## src/rtl/aer_phase_receiver.sv

```systemverilog
// Clocked receiver for the AER phase-code generator: synchronises the
// four-phase Gray code, queues each accepted step and toggles ack back.
module aer_phase_receiver #(
    parameter int AW    = 8,
    parameter int DEPTH = 4,
    parameter int CW    = 16,
    localparam int PW   = $clog2(DEPTH),
    localparam int LW   = PW + 1
) (
    input  logic          clk,
    input  logic          reset,
    input  logic          bit0,
    input  logic          bit1,
    input  logic [AW-1:0] addr_in,
    output logic          ack,
    output logic          ev_valid,
    input  logic          ev_ready,
    output logic [AW-1:0] ev_addr,
    output logic [1:0]    ev_phase,
    output logic [LW-1:0] fifo_level,
    output logic [CW-1:0] event_count,
    output logic          err,
    input  logic          err_clr
);

    typedef enum logic [1:0] {
        IDLE = 2'd0,
        PUSH = 2'd1,
        HOLD = 2'd2
    } state_t;

    localparam logic [1:0] CODE_RST = 2'b01;

    state_t            state_q, state_d;
    logic [1:0]        code_s1_q, code_s1_d;
    logic [1:0]        code_s2_q, code_s2_d;
    logic [AW-1:0]     addr_s1_q, addr_s1_d;
    logic [AW-1:0]     addr_s2_q, addr_s2_d;
    logic [1:0]        last_code_q, last_code_d;
    logic [1:0]        new_code_q, new_code_d;
    logic              ack_q, ack_d;
    logic              err_q, err_d;
    logic [CW-1:0]     count_q, count_d;
    logic [PW-1:0]     wr_ptr_q, wr_ptr_d;
    logic [PW-1:0]     rd_ptr_q, rd_ptr_d;
    logic [LW-1:0]     level_q, level_d;
    logic [AW+1:0]     mem_q [DEPTH];
    logic [AW+1:0]     mem_d [DEPTH];
    logic              push;
    logic              pop;
    logic              full;

    function automatic logic [1:0] succ(input logic [1:0] c);
        logic [1:0] r;
        case (c)
            2'b01:   r = 2'b11;
            2'b11:   r = 2'b10;
            2'b10:   r = 2'b00;
            default: r = 2'b01;
        endcase
        return r;
    endfunction

    // Full uses the registered level, so a same-cycle pop cannot free a slot.
    assign full     = (level_q == LW'(DEPTH));
    assign ev_valid = (level_q != '0);
    assign pop      = ev_valid && ev_ready;

    always_comb begin
        code_s1_d   = {bit1, bit0};
        code_s2_d   = code_s1_q;
        addr_s1_d   = addr_in;
        addr_s2_d   = addr_s1_q;
        state_d     = state_q;
        last_code_d = last_code_q;
        new_code_d  = new_code_q;
        ack_d       = ack_q;
        err_d       = err_q & ~err_clr;
        count_d     = count_q;
        wr_ptr_d    = wr_ptr_q;
        rd_ptr_d    = rd_ptr_q;
        level_d     = level_q;
        mem_d       = mem_q;
        push        = 1'b0;

        case (state_q)
            IDLE: begin
                if (code_s2_q != last_code_q) begin
                    if (code_s2_q == succ(last_code_q)) begin
                        new_code_d = code_s2_q;
                        state_d    = PUSH;
                    end else begin
                        err_d       = 1'b1;
                        last_code_d = code_s2_q;
                    end
                end
            end
            PUSH: begin
                if (!full) begin
                    push        = 1'b1;
                    last_code_d = new_code_q;
                    ack_d       = ~ack_q;
                    count_d     = count_q + 1'b1;
                    state_d     = HOLD;
                end
            end
            HOLD: state_d = IDLE;
            default: state_d = IDLE;
        endcase

        if (push) begin
            mem_d[wr_ptr_q] = {new_code_q, addr_s2_q};
            wr_ptr_d        = wr_ptr_q + 1'b1;
        end
        if (pop) begin
            rd_ptr_d = rd_ptr_q + 1'b1;
        end
        if (push && !pop) begin
            level_d = level_q + 1'b1;
        end else if (pop && !push) begin
            level_d = level_q - 1'b1;
        end
    end

    always_ff @(posedge clk or posedge reset) begin
        if (reset) begin
            state_q     <= IDLE;
            code_s1_q   <= CODE_RST;
            code_s2_q   <= CODE_RST;
            addr_s1_q   <= '0;
            addr_s2_q   <= '0;
            last_code_q <= CODE_RST;
            new_code_q  <= CODE_RST;
            ack_q       <= 1'b0;
            err_q       <= 1'b0;
            count_q     <= '0;
            wr_ptr_q    <= '0;
            rd_ptr_q    <= '0;
            level_q     <= '0;
            for (int i = 0; i < DEPTH; i++) begin
                mem_q[i] <= '0;
            end
        end else begin
            state_q     <= state_d;
            code_s1_q   <= code_s1_d;
            code_s2_q   <= code_s2_d;
            addr_s1_q   <= addr_s1_d;
            addr_s2_q   <= addr_s2_d;
            last_code_q <= last_code_d;
            new_code_q  <= new_code_d;
            ack_q       <= ack_d;
            err_q       <= err_d;
            count_q     <= count_d;
            wr_ptr_q    <= wr_ptr_d;
            rd_ptr_q    <= rd_ptr_d;
            level_q     <= level_d;
            mem_q       <= mem_d;
        end
    end

    assign ack         = ack_q;
    assign err         = err_q;
    assign event_count = count_q;
    assign fifo_level  = level_q;
    assign ev_addr     = ev_valid ? mem_q[rd_ptr_q][AW-1:0] : '0;
    assign ev_phase    = ev_valid ? mem_q[rd_ptr_q][AW+1:AW] : 2'b00;

endmodule
```

## config.mk

```make
export PLATFORM = asap7
export DESIGN_NAME = aer_phase_receiver
export DESIGN_NICKNAME = d
export VERILOG_FILES = /design/src/rtl/aer_phase_receiver.sv
export SDC_FILE = /design/constraint.sdc
export NUM_CORES = 1
export LEC_CHECK = 0
export BUFFER_PORTS_ARGS = -buffer_cell BUFx2_ASAP7_75t_R
export CAP_MARGIN = 5
export CORE_MARGIN = 1
export CORE_UTILIZATION = 55
export CORNER = WC
export CTS_CLUSTER_SIZE = 10
export DETAILED_ROUTE_END_ITERATION = 6
export PLACE_DENSITY_LB_ADDON = 0.3
export SYNTH_ARGS = -nofsm -noshare
export SYNTH_HDL_FRONTEND = slang
export SYNTH_SLANG_ARGS = --single-unit
```

## constraint.sdc

```tcl
# times in ps, capacitances in fF
create_clock -name clk -period 1105 [get_ports clk]
set_input_delay 165.75 -clock clk [delete_from_list [all_inputs] [get_ports clk]]
set_output_delay 165.75 -clock clk [all_outputs]
set_load 2 [all_outputs]
```

==> impl_metrics.tcl, run 1 <==
set metrics [dict create \
    status "finished, final reports clean" \
    yosys_warnings 1 \
    finalSetupViolCount 0 \
    clockRootBuffer "BUFx4" \
    max_slew_margin_pct 32.7 \
    clkSinkCount 91 \
    switching_share_pct 37.9 \
    area_growth_pct 13.9 \
    final-hold-violation-count 0 \
    core_um2 113 \
    clk_latency_ps 96 \
    fin_setup_tns_ps 0 \
    reg2reg_depth 5 \
    gp_congestion 0.532 \
    synth_top_area_share_pct 53.6 \
    maxCapViolCount 0 \
    worst_hold_path.num_cells 1 \
    drcViolationCount 0 \
    rsz0062_at_grt "no" \
    io_buffers 45 \
    netlist_area_um2 64.3 \
    die_area_um2 164 \
    grt_pass1_vias 3994 \
    leakagePower_uw 0.627 \
    hold_buffers 0 \
    ys_async_sr_fraction_pct 100 \
    seq_power_share_pct 42.1 \
    drive_gt1_share_pct 26.7 \
    endpoint_kind "output port" \
    synthCells 412 \
    num_vias 4130 \
    fin_util_pct 64.7 \
    io_pins 46 \
    row_count 39 \
    cp-start-kind "flop" \
    ir_drop_uv 2030 \
    routed_via_density 6.77 \
    wl_m4_um 105 \
    cts_tree "built" \
    nFillCells 587 \
    fin_worst_skew_ps 8.32 \
    wl_per_cell_um 1.81 \
    nNetsFinal 544 \
    first_pass_iters 4 \
    post_cts.repair.setup_buffers 0 \
    ys_ff_latch 91 \
    dp_cells 597 \
    cp_max_fo 33 \
    totalWireLength_um 1100 \
    dp_hpwl_um 742 \
    clockBufferDepth 2 \
    cts_resized 0 \
    avgSynthCellArea_um2 0.156 \
    fmax_mhz 1410 \
    power.total_uw 315 \
    initial_core_util_pct 56.8 \
    synthDistinctLibCells 30 \
    wl_m2_um 390 \
    worstPathArrival_ps 544 \
    synth_sequential_area_ratio_pct 53.6 \
    yosysTopAreaCell "DFFASRHQNx1" \
    finalNonFillerCells 610 \
    maxSlewViolCount 0 \
    clk_pin_slew_ps 37 \
    die_w_um 12.8 \
    cts_max_level 3 \
    grt_use_total_pct 8.71 \
    overflow 0 \
    grt_max_degree 48 \
    drt_iter0_markers 104 \
    synthTopCellsByArea "DFFASRHQNx1 54%, AOI21x1 5.6%, AND4x1 5.2%" \
    required_ps 939 \
    grt_first_pass_wirelength_um 1850 \
    synth_top_flop_cell "DFFASRHQNx1" \
    worstSetupPathType "flop to output port" \
    combPwrFrac_pct 44.9 \
    p_sw_uw 120 \
    p_per_area_nw_per_um2 4300 \
    hold_slack_ps 60.9 \
    dr_wl_m3_um 576 \
    antenna_left 0 \
    timing.final.crit_share_pct 64.2 \
    cts_buffers 9 \
    p_int_uw 195 \
    min_path_type "flop to flop" \
    power_frac_clock_pct 13.0 \
    period_needed_ps 710 \
    antenna_cells 0 \
    die_height_um 12.8 \
    tightest_slew_ps 215 \
]
layer usage:
metal	global-route usage (%)	share of wire, %	vias up
M1	-	-	1514
M2	19.3	35	2339
M3	17.9	52	245
M4	2.50	9.5	32
M5	3.03	2.7	0
M6	0	0	0
M7	0	0	-
stage by stage:
step                worst slack (ps)  area, µm²
finish                           395       73.2
global route                     368       73.2
CTS                              392       73.2
detailed placement               501       71.8
global placement                 505       71.8
floorplan                        376       68.3
cell usage in the layout, fill, tap and decap left out:
master / count
NAND3x1: 1
OA211x2: 22
AOI21x1: 31
OR2x2: 1
INVx4: 1
BUFx3: 1
AND4x1: 33
AND3x1: 4
NAND2x1: 27
OAI22x1: 1
AO211x2: 1
BUFx10: 1
BUFx8: 1
OR4x2: 6
AO21x1: 4
NOR2x1: 2
OR5x2: 1
TIEHIx1: 91
INVx3: 2
OR5x1: 4
XOR2x2: 1
XNOR2x2: 17
AND2x2: 5
OAI21x1: 2
XNOR2x1: 6
OR3x1: 9
OR4x1: 12
BUFx4: 9
INVx2: 2
DFFASRHQNx1: 91
OA21x2: 23
AOI211x1: 2
BUFx2: 48
INVx1: 68
AO22x1: 2
area by class of cell:
class,count,area (µm²),share of cell area [%]
sequential,91,34.5,47.1
multi-input combinational,217,24.3,33.2
tie,91,3.98,5.43
timing repair buffer,49,3.59,4.90
inverter,71,3.18,4.34
tap,78,2.27,3.11
clock buffer,11,1.30,1.77
clock inverter,2,0.146,0.199
critical path, cell delays in order (launching register included):
cell	delay (ps)
DFFASRHQNx1	145
BUFx2	139
NAND2x1	27
OA211x2	62
OA21x2	38
BUFx2	33
power by group through the flow:
stage | clock network (µW) | logic (µW) | registers, µW
2_1_floorplan | 0 | 124 | 129
3_3_place_gp | 0 | 139 | 134
3_5_place_dp | 0 | 141 | 135
4_1_cts | 41.5 | 142 | 133
5_1_grt | 43.9 | 149 | 134
6_report | 41.1 | 141 | 133
final timing paths:
check / start / endpoint / slack (ps)
hold reg to reg: addr_s1_q[2]$_DFF_PP0_ / addr_s2_q[2]$_DFF_PP0_ / 61
hold / removal: addr_s1_q[2]$_DFF_PP0_ / addr_s2_q[2]$_DFF_PP0_ / 61
setup reg to reg: fifo_level[0]$_DFFE_PP0P_ / mem_q[9]$_DFFE_PP0P_ / 488
setup / recovery: rd_ptr_q[0]$_DFFE_PP0P_ / ev_addr[4] / 395
min in group asynchronous: reset / addr_s1_q[3]$_DFF_PP0_ / 97
max in group asynchronous: reset / code_s1_q[0]$_DFF_PP1_ / 757
cell families (layout without fill, tap and decap cells):
kind of cell | count (synthesis) | after routing | share of synthesized area (%)
and+or+nand+nor | 105 | 105 | 15.9
buffers and inverters | 103 | 133 | 8.54
AOI/OAI and AO/OA | 88 | 88 | 15.7
other | 1 | 91 | 0.0680
DFF | 91 | 91 | 53.6
xor gates and xnor gates | 24 | 24 | 6.12
synth_stat cells (all sizes together), types with 2 or more instances:
master / number
AND2: 5
AND3: 4
AND4: 33
AO21: 4
AO22: 2
AOI21: 31
AOI211: 2
BUF: 32
DFFASRHQN: 91
INV: 71
NAND2: 27
NOR2: 2
OA21: 23
OA211: 22
OAI21: 2
OR3: 9
OR4: 18
OR5: 5
XNOR2: 23
sequential cells by signal, summed over array words and instances (netlist names):
name         count
event_count     16
wr_ptr_q         2
err              1
mem_q           40
rd_ptr_q         2
new_code_q       2
last_code_q      2
ack              1
code_s1_q        2
addr_s2_q        8
state_q          2
addr_s1_q        8
fifo_level       3
code_s2_q        2
Power figures use the tool's default switching activity.
==> inputs of run 2 (changes only) <==
Clock period 1105 ps to 680 ps, I/O delays scaled along.
==> run 2 against run 1 <==
Clock-buffer cell count grew 4; final area up 1.3%; clock skew decreased by 1.7 ps; critical path type unchanged; critical endpoint is now ev_addr[1].
==> impl_metrics.tcl, run 2 (synthesis gave the netlist of run 1 again) <==
set metrics [dict create \
    antenna_cells 0 \
    required_ps 578 \
    overflow 0 \
    io_pins 46 \
    clkSinkCount 91 \
    drcViolationCount 0 \
    critPathLaunch "rd_ptr_q[1]$_DFFE_PP0P_" \
    clk_pin_slew_ps 39 \
    status "finished, final reports clean" \
    period_needed_ps 599 \
    clockBufferDepth 2 \
    fmax_mhz 1670 \
    clockRootBuffer "BUFx4" \
    p_sw_uw 194 \
    num_vias 4157 \
    wl_per_cell_um 1.77 \
    rsz0062_at_grt "no" \
    drt_iter0_markers 107 \
    drive_gt1_share_pct 28.4 \
    clk_latency_ps 92 \
    nNetsFinal 554 \
    grt_use_total_pct 8.61 \
    leakagePower_uw 0.641 \
    fin_worst_skew_ps 6.61 \
    largest_reg_flops 40 \
    hp-start "addr_in[7]" \
    grt_max_degree 53 \
    row_count 39 \
    setup_ws_ps 80.5 \
    area_growth_pct 15.4 \
    max_slew_margin_pct 37.2 \
    initial_core_util_pct 56.8 \
    cts_resized 0 \
    die_height_um 12.8 \
    die_w_um 12.8 \
    wl_m2_um 381 \
    dp_hpwl_um 752 \
    tightest_slew_ps 201 \
    dr_wl_m3_um 586 \
    final-hold-violation-count 0 \
    maxCapViolCount 0 \
    timing.final.crit_share_pct 88.2 \
    p_int_uw 322 \
    finalSetupViolCount 0 \
    first_pass_iters 5 \
    top_register "mem_q" \
    combPwrFrac_pct 45.0 \
    gp_congestion 0.543 \
    maxSlewViolCount 0 \
    cp-start-kind "flop" \
    power_frac_clock_pct 13.6 \
    place_ws_ps 157 \
    worstSetupPathType "flop to output port" \
    switching_share_pct 37.6 \
    cts_tree "built" \
    min_path_type "input pin to flop" \
    fin_setup_tns_ps 0 \
    io_buffers 45 \
    endpoint_kind "output port" \
    routed_via_density 6.67 \
    antenna_left 0 \
    final_cell_mix "91 x DFFASRHQNx1, 91 x TIEHIx1, 68 x INVx1" \
    reg2reg_from "fifo_level[2]$_DFFE_PP0P_" \
    grt_pass1_vias 3898 \
    p_per_area_nw_per_um2 6960 \
    ir_drop_uv 3410 \
    die_area_um2 164 \
    cp_max_fo 12 \
    cts_buffers 9 \
    wl_m4_um 108 \
    worstPathArrival_ps 497 \
    grt_first_pass_wirelength_um 1840 \
    cts_max_level 3 \
    totalWireLength_um 1110 \
    core_um2 113 \
    seq_power_share_pct 41.4 \
]
-- run 2: stage by stage --
stage	area (µm²)	total power (µW)	instances	utilization, %	hold WS [ps]
after floorplan	68.3	411	502	-	67.2
after global placement	72.1	445	600	63.7	67.2
after detailed placement	72.1	449	600	63.7	68.1
after CTS	73.7	517	616	65.1	3.12
after global routing	74.2	537	623	65.6	0.607
final	74.2	516	623	65.6	5.07
-- run 2: timing repair --
action / CTS / global route
endpoints found under the hold margin: 0 / 7
setup buffers: 0 / 0
hold buffers: 0 / 7
-- run 2: final cells by class --
| class | instances | area [µm²] |
|---|---|---|
| Clock buffer | 15 | 1.59 |
| Clock inverter | 1 | 0.0729 |
| Fill cell | 589 | 38.9 |
| Inverter | 71 | 3.18 |
| Multi-Input combinational cell | 217 | 24.3 |
| Sequential cell | 91 | 34.5 |
| Tap cell | 78 | 2.27 |
| Tie cell | 91 | 3.98 |
| Timing Repair Buffer | 59 | 4.34 |
-- run 2: routing by layer --
layer | global-route usage [%] | share of wire, % | vias to the layer above
M1 | - | - | 1539
M2 | 19.2 | 34 | 2328
M3 | 18.2 | 53 | 255
M4 | 2.06 | 9.8 | 35
M5 | 2.58 | 2.5 | 0
M6 | 0 | 0 | 0
M7 | 0 | 0 | -
-- run 2: power groups by stage --
stage | Combinational [µW] | Sequential, µW | Clock, µW
6_report | 232 | 214 | 70.4
5_1_grt | 246 | 217 | 74.8
4_1_cts | 233 | 214 | 70.9
3_5_place_dp | 232 | 217 | 0
3_3_place_gp | 229 | 216 | 0
2_1_floorplan | 201 | 210 | 0
-- run 2: final timing paths --
check | cells past startpoint | end | slack (ps)
setup / recovery | 4 | ev_addr[1] | 81
hold / removal | 1 | addr_s1_q[7]$_DFF_PP0_ | 5
setup reg to reg | 6 | mem_q[28]$_DFFE_PP0P_ | 149
hold reg to reg | 1 | code_s2_q[0]$_DFF_PP1_ | 63
max in group asynchronous | 3 | event_count[14]$_DFFE_PP0P_ | 462
min in group asynchronous | 2 | addr_s1_q[1]$_DFF_PP0_ | 40
-- run 2: worst max-delay path, stage by stage, from the launching register on --
cell and delay, ps:
DFFASRHQNx1 152, INVx1 88, OA211x2 87, OA21x2 40
BUFx2 35
==> inputs of run 3 (changes only) <==
Settings changed: CTS_BUF_LIST set to BUFx8_ASAP7_75t_R.
==> run 3 against run 2 <==
Sequential share of layout area increased by 0.073 points; critical path depth unchanged; first-iteration DRC count decreased by 23%; die area unchanged; global-route usage increased by 0.077 points; clock-buffer cell count decreased by 5; non-clock buffer count decreased by 7; clock skew decreased by 1.8 ps; critical endpoint unchanged; largest cell class unchanged.
==> impl_metrics.tcl, run 3 (synthesis gave the netlist of run 1 again) <==
set metrics [dict create \
    place_area_um2 72.1 \
    period_needed_ps 577 \
    drt_iter0_markers 82 \
    dp_hpwl_um 752 \
    clk_latency_ps 77 \
    drive_gt1_share_pct 26.8 \
    top_register "mem_q" \
    leakagePower_uw 0.643 \
    cp.buffers_inverters 2 \
    area_growth_pct 15.2 \
    largest_reg_flops 40 \
    drcViolationCount 0 \
    routed_via_density 6.74 \
    critPathTopFamily "flip-flops" \
    cts_buffers 9 \
    first_pass_iters 3 \
    num_vias 4153 \
    overflow 0 \
    dp_cells 600 \
    die_area_um2 164 \
    antenna_left 0 \
    tightest_slew_ps 200 \
    p_per_area_nw_per_um2 7100 \
    core_um2 113 \
    fin_setup_tns_ps 0 \
    reg2reg_from "state_q[1]$_DFFE_PP0P_" \
    ir_drop_uv 3740 \
    totalWireLength_um 1100 \
    min_path_type "input pin to flop" \
    post_cts.repair.setup_buffers 0 \
    status "finished, final reports clean" \
    required_ps 578 \
    regArea_um2 34.5 \
    nFillCells 586 \
    rsz0062_at_grt "no" \
    row_count 39 \
    timing.final.crit_share_pct 84.8 \
    grt_pass1_vias 3908 \
    design_area_um2 74.1 \
    cts_resized 0 \
    critPathLaunch "rd_ptr_q[1]$_DFFE_PP0P_" \
    grt_max_degree 53 \
    hp-start "addr_in[2]" \
    clkSinkCount 91 \
    cp-start-kind "flop" \
    io_pins 46 \
    die_w_um 12.8 \
    worstSetupPathType "flop to output port" \
    cp_max_fo 12 \
    critical_path.max_stage_delay_ps 147 \
    maxCapViolCount 0 \
    fin_worst_skew_ps 4.77 \
    cts_max_level 3 \
    finalSetupViolCount 0 \
    max_slew_margin_pct 37.4 \
    final-hold-violation-count 0 \
    nNetsFinal 547 \
    wl_per_cell_um 1.78 \
    rrSetupSlack_ps 150 \
    path_cells "INVx1 -> OA211x2 -> OA21x2 -> BUFx2" \
    antenna_cells 0 \
    clockRootBuffer "BUFx8" \
    fmax_mhz 1730 \
    initial_core_util_pct 56.8 \
    clockBufferDepth 2 \
    worst_path_max_delay_cell "DFFASRHQNx1" \
    grt_first_pass_wirelength_um 1850 \
    maxSlewViolCount 0 \
    gp_congestion 0.543 \
    cts_tree "built" \
    fin_util_pct 65.5 \
    clk_pin_slew_ps 25 \
    final_cell_mix "91 x DFFASRHQNx1, 91 x TIEHIx1, 72 x INVx1" \
    multi_input_area_um2 24.3 \
    die_height_um 12.8 \
    hold_buffers 0 \
    finalNonFillerCells 616 \
    power.total_uw 526 \
    io_buffers 45 \
    endpoint_kind "output port" \
    grt_use_total_pct 8.69 \
    worstPathArrival_ps 475 \
]
==> run 3: changes by cell type in the layout (fill, tap and decap cells not counted), sizes merged <==
cell	previous run	this run
BUF	74	62
INV	72	77
==> run 3: cell type report <==
cell class              instances  share of cell area [%]
multi-input cells             217                    32.8
repair buffers                 52                    5.17
flip-flops and latches         91                    46.5
tie cells                      91                    5.37
clock inverters                 6                   0.413
inverters                      71                    4.29
clock buffers                  10                    2.36
well taps                      78                    3.07
==> run 3: path summary, 6_finish.rpt <==
| check | endpoint | cells after the start |
|---|---|---|
| max reg2reg | mem_q[24]$_DFFE_PP0P_ | 6 |
| max | ev_addr[1] | 4 |
| min in group asynchronous | addr_s1_q[1]$_DFF_PP0_ | 2 |
| min reg2reg | code_s2_q[0]$_DFF_PP1_ | 1 |
| min | addr_s1_q[2]$_DFF_PP0_ | 1 |
| max in group asynchronous | event_count[6]$_DFFE_PP0P_ | 3 |
==> run 3: metal layers <==
metal  wire, µm  vias to the layer above  global-route usage [%]
M1            -                     1525                       -
M2          376                     2329                    19.2
M3          579                      263                    18.2
M4          110                       36                    2.14
M5           30                        0                    2.96
M6            0                        0                       0
M7            0                        -                       0
==> run 3: through the flow <==
stage	hold slack, ps	setup WS (ps)
6_report	24.7	103
5_1_grt	19.7	82.1
4_1_cts	23.5	102
3_5_place_dp	68.1	157
3_3_place_gp	67.2	174
2_1_floorplan	67.2	14.7
==> run 3: power by group <==
group | internal [µW] | leakage (µW) | switching [µW]
clock network | 40.6 | 0.0362 | 39.5
logic | 113 | 0.386 | 119
registers | 177 | 0.221 | 37.3
==> run 3: worst reg2reg max path, stage delays in order, from the launching register on <==
cell and delay, ps:
DFFASRHQNx1 132, INVx1 46, AO211x2 91, INVx2 48, BUFx2 97, AND4x1 59
AOI21x1 21
